===== src/rtl/mult_datapath.sv =====
// Shift-and-add signed multiplier datapath.
// Works on operand magnitudes and applies the result sign at the output.
// The external control unit sequences it with load / enable / Psel and
// watches b0 and z_flag to decide whether each step should add.
module mult_datapath #(
    parameter int WIDTH = 8,
    parameter int CNT_W = 4
) (
    input  logic                 clk,
    input  logic                 reset,
    input  logic                 load,
    input  logic                 enable,
    input  logic                 Psel,
    input  logic [WIDTH-1:0]     a_in,
    input  logic [WIDTH-1:0]     b_in,
    output logic                 b0,
    output logic                 z_flag,
    output logic [2*WIDTH-1:0]   product,
    output logic                 sign,
    output logic                 busy,
    output logic [CNT_W-1:0]     step_count,
    output logic                 psel_err
);

    typedef enum logic [1:0] {
        S_IDLE = 2'd0,
        S_RUN  = 2'd1,
        S_DONE = 2'd2
    } state_t;

    state_t               state;
    state_t               state_next;
    logic [2*WIDTH-1:0]   mc;       // multiplicand magnitude, shifted left each step
    logic [WIDTH-1:0]     mp;       // multiplier magnitude, shifted right each step
    logic [2*WIDTH-1:0]   acc;      // unsigned partial product
    logic                 sign_r;   // sign of the final product
    logic [CNT_W-1:0]     cnt;

    logic                 mp_zero;
    logic                 step_en;
    logic                 add_en;
    logic                 err_set;

    // Two's complement magnitude; the most negative value maps to 2^(WIDTH-1)
    // because the result is read back as unsigned.
    function automatic logic [WIDTH-1:0] mag(input logic [WIDTH-1:0] x);
        return x[WIDTH-1] ? -x : x;
    endfunction

    // A load always wins over a step in the same cycle.
    assign mp_zero = (mp == '0);
    assign step_en = (state == S_RUN) && enable && !load && !mp_zero;
    assign add_en  = step_en && Psel && mp[0];
    assign err_set = (state == S_RUN) && enable && !load && Psel && !mp[0];

    // State register.
    always_ff @(posedge clk) begin
        // NOTE: clocked state uses non-blocking assignments so every register
        // samples the pre-edge values regardless of statement order.
        if (reset) begin
            state <= S_IDLE;
        end else begin
            state <= state_next;
        end
    end

    // Next-state logic: RUN falls through to DONE once the multiplier is used up.
    always_comb begin
        // NOTE: default assignment first so no path leaves state_next unassigned
        // and no latch is inferred.
        state_next = state;
        case (state)
            S_IDLE: if (load) state_next = S_RUN;
            S_RUN: begin
                if (load) begin
                    state_next = S_RUN;
                end else if (mp_zero) begin
                    state_next = S_DONE;
                end
            end
            S_DONE: if (load) state_next = S_RUN;
            default: state_next = S_IDLE;
        endcase
    end

    // Operand capture and shift/add step.
    always_ff @(posedge clk) begin
        if (reset) begin
            mc     <= '0;
            mp     <= '0;
            acc    <= '0;
            sign_r <= 1'b0;
            cnt    <= '0;
        end else if (load) begin
            mc     <= {{WIDTH{1'b0}}, mag(a_in)};
            mp     <= mag(b_in);
            acc    <= '0;
            sign_r <= a_in[WIDTH-1] ^ b_in[WIDTH-1];
            cnt    <= '0;
        end else if (step_en) begin
            if (add_en) begin
                acc <= acc + mc;
            end
            mc  <= mc << 1;
            mp  <= mp >> 1;
            cnt <= (cnt < CNT_W'(WIDTH)) ? cnt + CNT_W'(1) : cnt;
        end
    end

    // Sticky protocol error: Psel asked for an add while the multiplier LSB was 0.
    always_ff @(posedge clk) begin
        if (reset) begin
            psel_err <= 1'b0;
        end else if (err_set) begin
            psel_err <= 1'b1;
        end
    end

    assign busy       = (state == S_RUN);
    assign b0         = (state != S_IDLE) && mp[0];
    assign z_flag     = (state != S_IDLE) && mp_zero;
    assign step_count = cnt;
    assign product    = sign_r ? -acc : acc;
    // A zero result is always reported as positive.
    assign sign       = sign_r && (acc != '0);

endmodule


===== config.mk =====
export PLATFORM = asap7
export DESIGN_NAME = mult_datapath
export DESIGN_NICKNAME = d
export VERILOG_FILES = /design/src/rtl/mult_datapath.sv
export SDC_FILE = /design/constraint.sdc
export NUM_CORES = 1
export LEC_CHECK = 0
export ABC_AREA = 1
export BUFFER_PORTS_ARGS = -buffer_cell BUFx2_ASAP7_75t_R
export CAP_MARGIN = 20
export CORE_MARGIN = 1
export CORE_UTILIZATION = 55
export CORNER = WC
export DETAILED_ROUTE_END_ITERATION = 12
export GPL_TIMING_DRIVEN = 0
export PLACE_DENSITY_LB_ADDON = 0.05
export SYNTH_ARGS = -nofsm -noshare
export SYNTH_HDL_FRONTEND = slang
export SYNTH_SLANG_ARGS = --single-unit

===== constraint.sdc =====
# times in ps, capacitances in fF
create_clock -name clk -period 410 [get_ports clk]
set_input_delay 20.5 -clock clk [delete_from_list [all_inputs] [get_ports clk]]
set_output_delay 20.5 -clock clk [all_outputs]
set_load 5 [all_outputs]

After elaboration in Yosys (flattened, before gate mapping):

Cells that the tools add are included.

* logic and storage cells: 53
* flip-flop bits (word level): 48
* input port bits: 21

* multiplexer cells: 11
* bitwise logic cells: 1
* $lt $le $gt $ge: 1
* reductions and logical operators: 23
* equality and inequality tests: 4
* $add $sub $neg: 5

Operator list (number)
* $mux 8: 6
* $add 16x16->16: 1
* $mux 16: 1
* $neg 16->16: 1
* $neg 8->8: 2
* $reduce_bool 16->1: 1
* $logic_and 1x1->1: 10
* $logic_not 8->1: 1
* $mux 2: 3
* $reduce_and 2->1: 3
* $add 4x1->4 const B: 1
* $lt 4x4->1 const B: 1
* $pmux 2 s2: 1
* $reduce_bool 2->1: 2
* $reduce_or 2->1: 2
* $logic_not 1->1: 3
* $ne 3x2->1 const B: 1
* $eq 2x1->1 const B: 1
* $eq 2x2->1 const B: 1
* $logic_not 2->1: 1
* $ne 2x1->1 const B: 1
* $xor 1x1->1: 1

Logic depth before layout (Yosys ltp):

* depth after elaboration: 7
* gate-level depth with buffers: 9

Least setup slack after synthesis:

OpenSTA, ideal clock, no wires.

* kind: register to register
* start point: reg acc[0]
* end point: reg acc[14]
* data arrival time: 388.0 ps
* clock period less this slack: 418.0 ps
* slack: -8.0 ps
* required time: 380.0 ps
* cell stages (with the launch flop): 9
* path through: DFFHQNx1 > NOR2x2 > FAx1 > NOR3x1 > OAI21x1 > NOR2x1 > NOR2x1 > AOI21x1 > AOI21x1

* cells in the longest elaborated chain, start to end: 1

Ends and longest elaborated chain
* start: declaration: line 35 `logic [2*WIDTH-1:0] acc;`
* start signal: assignment: line 102 `acc <= acc + mc;`
* $add 16x16->16: line 102

Every way passes these cells.
A chain may end at the register's enable or synchronous reset.

Worst setup path after layout:

* start point: reg acc[9]
* end point: out product[15]

* cells in the longest elaborated chain, start to end: 2

Ends and longest elaborated chain
* $neg 16->16: line 123 `assign product = sign_r ? -acc : acc;`
* $mux 16: line 123
* end: declaration: line 18 `output logic [2*WIDTH-1:0] product,`

Every way passes these cells.

==> results.sh <==
export IMPL_ir_worst_vdd_mv=1.58
export IMPL_worstPathArrival_ps=461
export IMPL_start_util=0.565
export IMPL_final_nets=642
export IMPL_seq_power_share=0.513
export IMPL_avgSynthCellArea_sq_um=0.119
export IMPL_setup_tns_ps=-986
export IMPL_die_h_microns=12.5
export IMPL_dieWidth_microns=12.5
export IMPL_row_count=38
export IMPL_timing_rr_end="acc[12]$_SDFFE_PP0P_"
export IMPL_min_delay_start="a_in[0]"
export IMPL_wl_m3_microns=631
export IMPL_path_clk_slew_ps=74
export IMPL_clock_path_buffers=2
export IMPL_cts_htree_levels=2
export IMPL_placed_cell_area_sq_um=65.8
export IMPL_post_route_period_util=1.18
export IMPL_slew_headroom=0.620
export IMPL_dp_hpwl_microns=918
export IMPL_hold_violations=0
export IMPL_ys_ff_latch=48
export IMPL_p_sw_frac=0.322
export IMPL_grt_pass1_vias=4411
export IMPL_ys_types=37
export IMPL_netlist_area_sq_um=60.4
export IMPL_die_area_sq_um=156
export IMPL_hold_class="in -> reg"
export IMPL_cp_max_fo=5
export IMPL_cts_buffers_inserted=5
export IMPL_dr_first_iter_drc_count=93
export IMPL_m4_length_microns=82
export IMPL_grt_overflow=0
export IMPL_place_gp_congestion=0.539
export IMPL_synth_warnings=1
export IMPL_finalWorstSetupSlack_ps=-71.8
export IMPL_layout_common_cells="87 x BUFx2, 64 x INVx1, 51 x AOI21x1"
export IMPL_routed_wl_microns=1210
export IMPL_reg2reg_depth=10
export IMPL_drive_above_1_share=0.438
export IMPL_p_int_mw=0.153
export IMPL_drc=0
export IMPL_vias=4489
export IMPL_grt_max_degree=17
export IMPL_power_total_mw=0.228
export IMPL_antenna_cells=0
export IMPL_grtUsageTotal=0.101
export IMPL_p_leak_nw=1080
export IMPL_worstSetupEndpointType="primary output"
export IMPL_place_port_buffers=43
export IMPL_holdPathStages=5
export IMPL_ant_nets=0
export IMPL_cap_violations=0
export IMPL_nFillCells=573
export IMPL_clock_latency_ps=94
export IMPL_final_common_cell="BUFx2"
export IMPL_multiInputGateArea_sq_um=40.6
export IMPL_cts_sinks=48
export IMPL_path_class="reg -> out"
export IMPL_worst_pin_slew_ps=122
export IMPL_ys_flop_type="DFFHQNx1"
export IMPL_coreArea_sq_um=107
export IMPL_design_area_sq_um=73.0
export IMPL_r2r_start="acc[1]$_SDFFE_PP0P_"
export IMPL_clkPwrFrac=0.231
export IMPL_cts_root_buf="BUFx2"
export IMPL_crit_path_start_kind="flip-flop"
export IMPL_dr_max_layer_used="M5"
export IMPL_drt_pass1_iterations=4
export IMPL_synth_nets=530
export IMPL_p_switching_mw=0.0732
export IMPL_reg2reg_slack_ps=-53
export IMPL_io_pins=46
export IMPL_worstPathRequired_ps=390
export IMPL_hold_end="mc[0]$_SDFFE_PP0P_"
export IMPL_violations="setup timing"
export IMPL_min_period_ps=482
export IMPL_async_flop_share=0
export IMPL_seq_area_sq_um=14.0
export IMPL_cts_tree="built"
export IMPL_wl_per_cell_microns=1.74
export IMPL_grt_first_pass_wirelength_microns=2000
export IMPL_max_freq_ghz=2.08
export IMPL_clock_skew_ps=11.0
export IMPL_p_per_area_nw_per_um2=3120
export IMPL_drt_m2_wl_microns=467
export IMPL_syn_inst=508
export IMPL_seq_area_frac_synth=0.232
export IMPL_area_growth_pct=20.8
export IMPL_status="complete, but fails checks"
export IMPL_pwr_share_comb=0.256
export IMPL_rsz0062_at_grt="yes"
export IMPL_viasPerCell=6.44
export IMPL_hold_ws_ps=7.62
export IMPL_setup_viol=24
export IMPL_slew_violations=0
worst max path at each step:
stage	from	end	slack (ps)	cells past startpoint
global route	acc[9]$_SDFFE_PP0P_	product[15]	-96	6
detailed placement	acc[0]$_SDFFE_PP0P_	acc[14]$_SDFFE_PP0P_	-46	8
CTS	acc[1]$_SDFFE_PP0P_	product[15]	-89	8
finish	acc[9]$_SDFFE_PP0P_	product[15]	-72	6
floorplan	acc[0]$_SDFFE_PP0P_	acc[14]$_SDFFE_PP0P_	-3	8
global placement	acc[0]$_SDFFE_PP0P_	acc[14]$_SDFFE_PP0P_	-38	8
cell usage after synthesis (2+ instances only):
master | count | area share
AO21x1 | 36 | 0.052
XOR2x1 | 2 | 0.0058
OA21x2 | 39 | 0.066
INVx2 | 3 | 0.0029
NAND2x1 | 46 | 0.067
AOI21x1 | 51 | 0.098
NOR3x1 | 3 | 0.0080
BUFx12f | 3 | 0.013
OA22x2 | 3 | 0.0072
INVx6 | 2 | 0.0039
BUFx4f | 3 | 0.0058
INVx3 | 2 | 0.0024
NAND3x1 | 2 | 0.0053
AOI22x1 | 2 | 0.0048
OAI22x1 | 2 | 0.0048
NOR2x1 | 38 | 0.055
AND3x4 | 3 | 0.010
OR3x1 | 8 | 0.012
BUFx2 | 8 | 0.0097
AND4x1 | 5 | 0.0084
AND3x1 | 6 | 0.0087
NAND2x2 | 6 | 0.014
AND2x2 | 15 | 0.022
XNOR2x2 | 9 | 0.024
XNOR2x1 | 2 | 0.0058
XOR2x2 | 33 | 0.088
INVx1 | 70 | 0.051
NOR2x2 | 4 | 0.0097
DFFHQNx1 | 48 | 0.23
OAI21x1 | 36 | 0.069
BUFx6f | 6 | 0.014
OR2x2 | 7 | 0.010
metrics by stage:
stage | utilization | worst slack, ps | cells
final | 0.683 | -71.8 | 697
after global routing | 0.683 | -95.7 | 697
after detailed placement | 0.615 | -46.4 | 627
after CTS | 0.671 | -89.1 | 682
after global placement | 0.615 | -37.6 | 627
after floorplan | - | -2.89 | 508
per-layer routing:
metal / vias to the layer above / global-route usage
M7: - / 0
M5: 0 / 0.0263
M1: 1854 / -
M3: 172 / 0.215
M4: 32 / 0.0251
M2: 2431 / 0.222
M6: 0 / 0
power by group through the flow:
stage	Clock (mW)	Combinational, mW	Sequential, mW
CTS	0.0536	0.0564	0.117
detailed placement	0	0.0509	0.121
global placement	0	0.0505	0.121
global route	0.0577	0.0608	0.117
floorplan	0	0.0424	0.121
finish	0.0527	0.0582	0.117
worst max-delay path, stage by stage, from the launching register on:
cell and delay, ps:
DFFHQNx1 122, AND4x1 67, NAND2x2 22, OR2x6 46, OAI21x1 33, XOR2x1 39
BUFx3 39
registers in the layout, indices dropped and copies added (netlist names):
name        count
acc            16
mc             16
mp              8
step_count      4
state           2
psel_err        1
sign_r          1
kinds of logic (layout without fill, tap and decap cells):
family,Yosys count,in the layout,share of synthesized area
buffers and inverters,99,210,0.106
AOI/OAI and AO/OA,169,169,0.303
and+or+nand+nor,145,147,0.233
adders and majority gates,1,1,0.00338
DFF,48,48,0.232
xor gates and xnor gates,46,46,0.123
layout make-up:
class | count | share of cell area
Buffer | 18 | 0.0317
Clock buffer | 5 | 0.00499
Clock inverter | 3 | 0.00639
Inverter | 78 | 0.0527
Multi-Input combinational cell | 363 | 0.557
Sequential cell | 48 | 0.192
Tap cell | 76 | 0.0304
Timing Repair Buffer | 106 | 0.125
repair_timing:
| action | in CTS | in global routing |
|---|---|---|
| cloned | 0 | 2 |
| setup buffers | 19 | 12 |
| gates resized for setup | 60 | 15 |
| setup endpoints to repair | 35 | 42 |
| hold endpoints to repair | 21 | 5 |
| hold buffers | 28 | 5 |
| pin swaps | 15 | 21 |
Power figures use the tool's default switching activity.
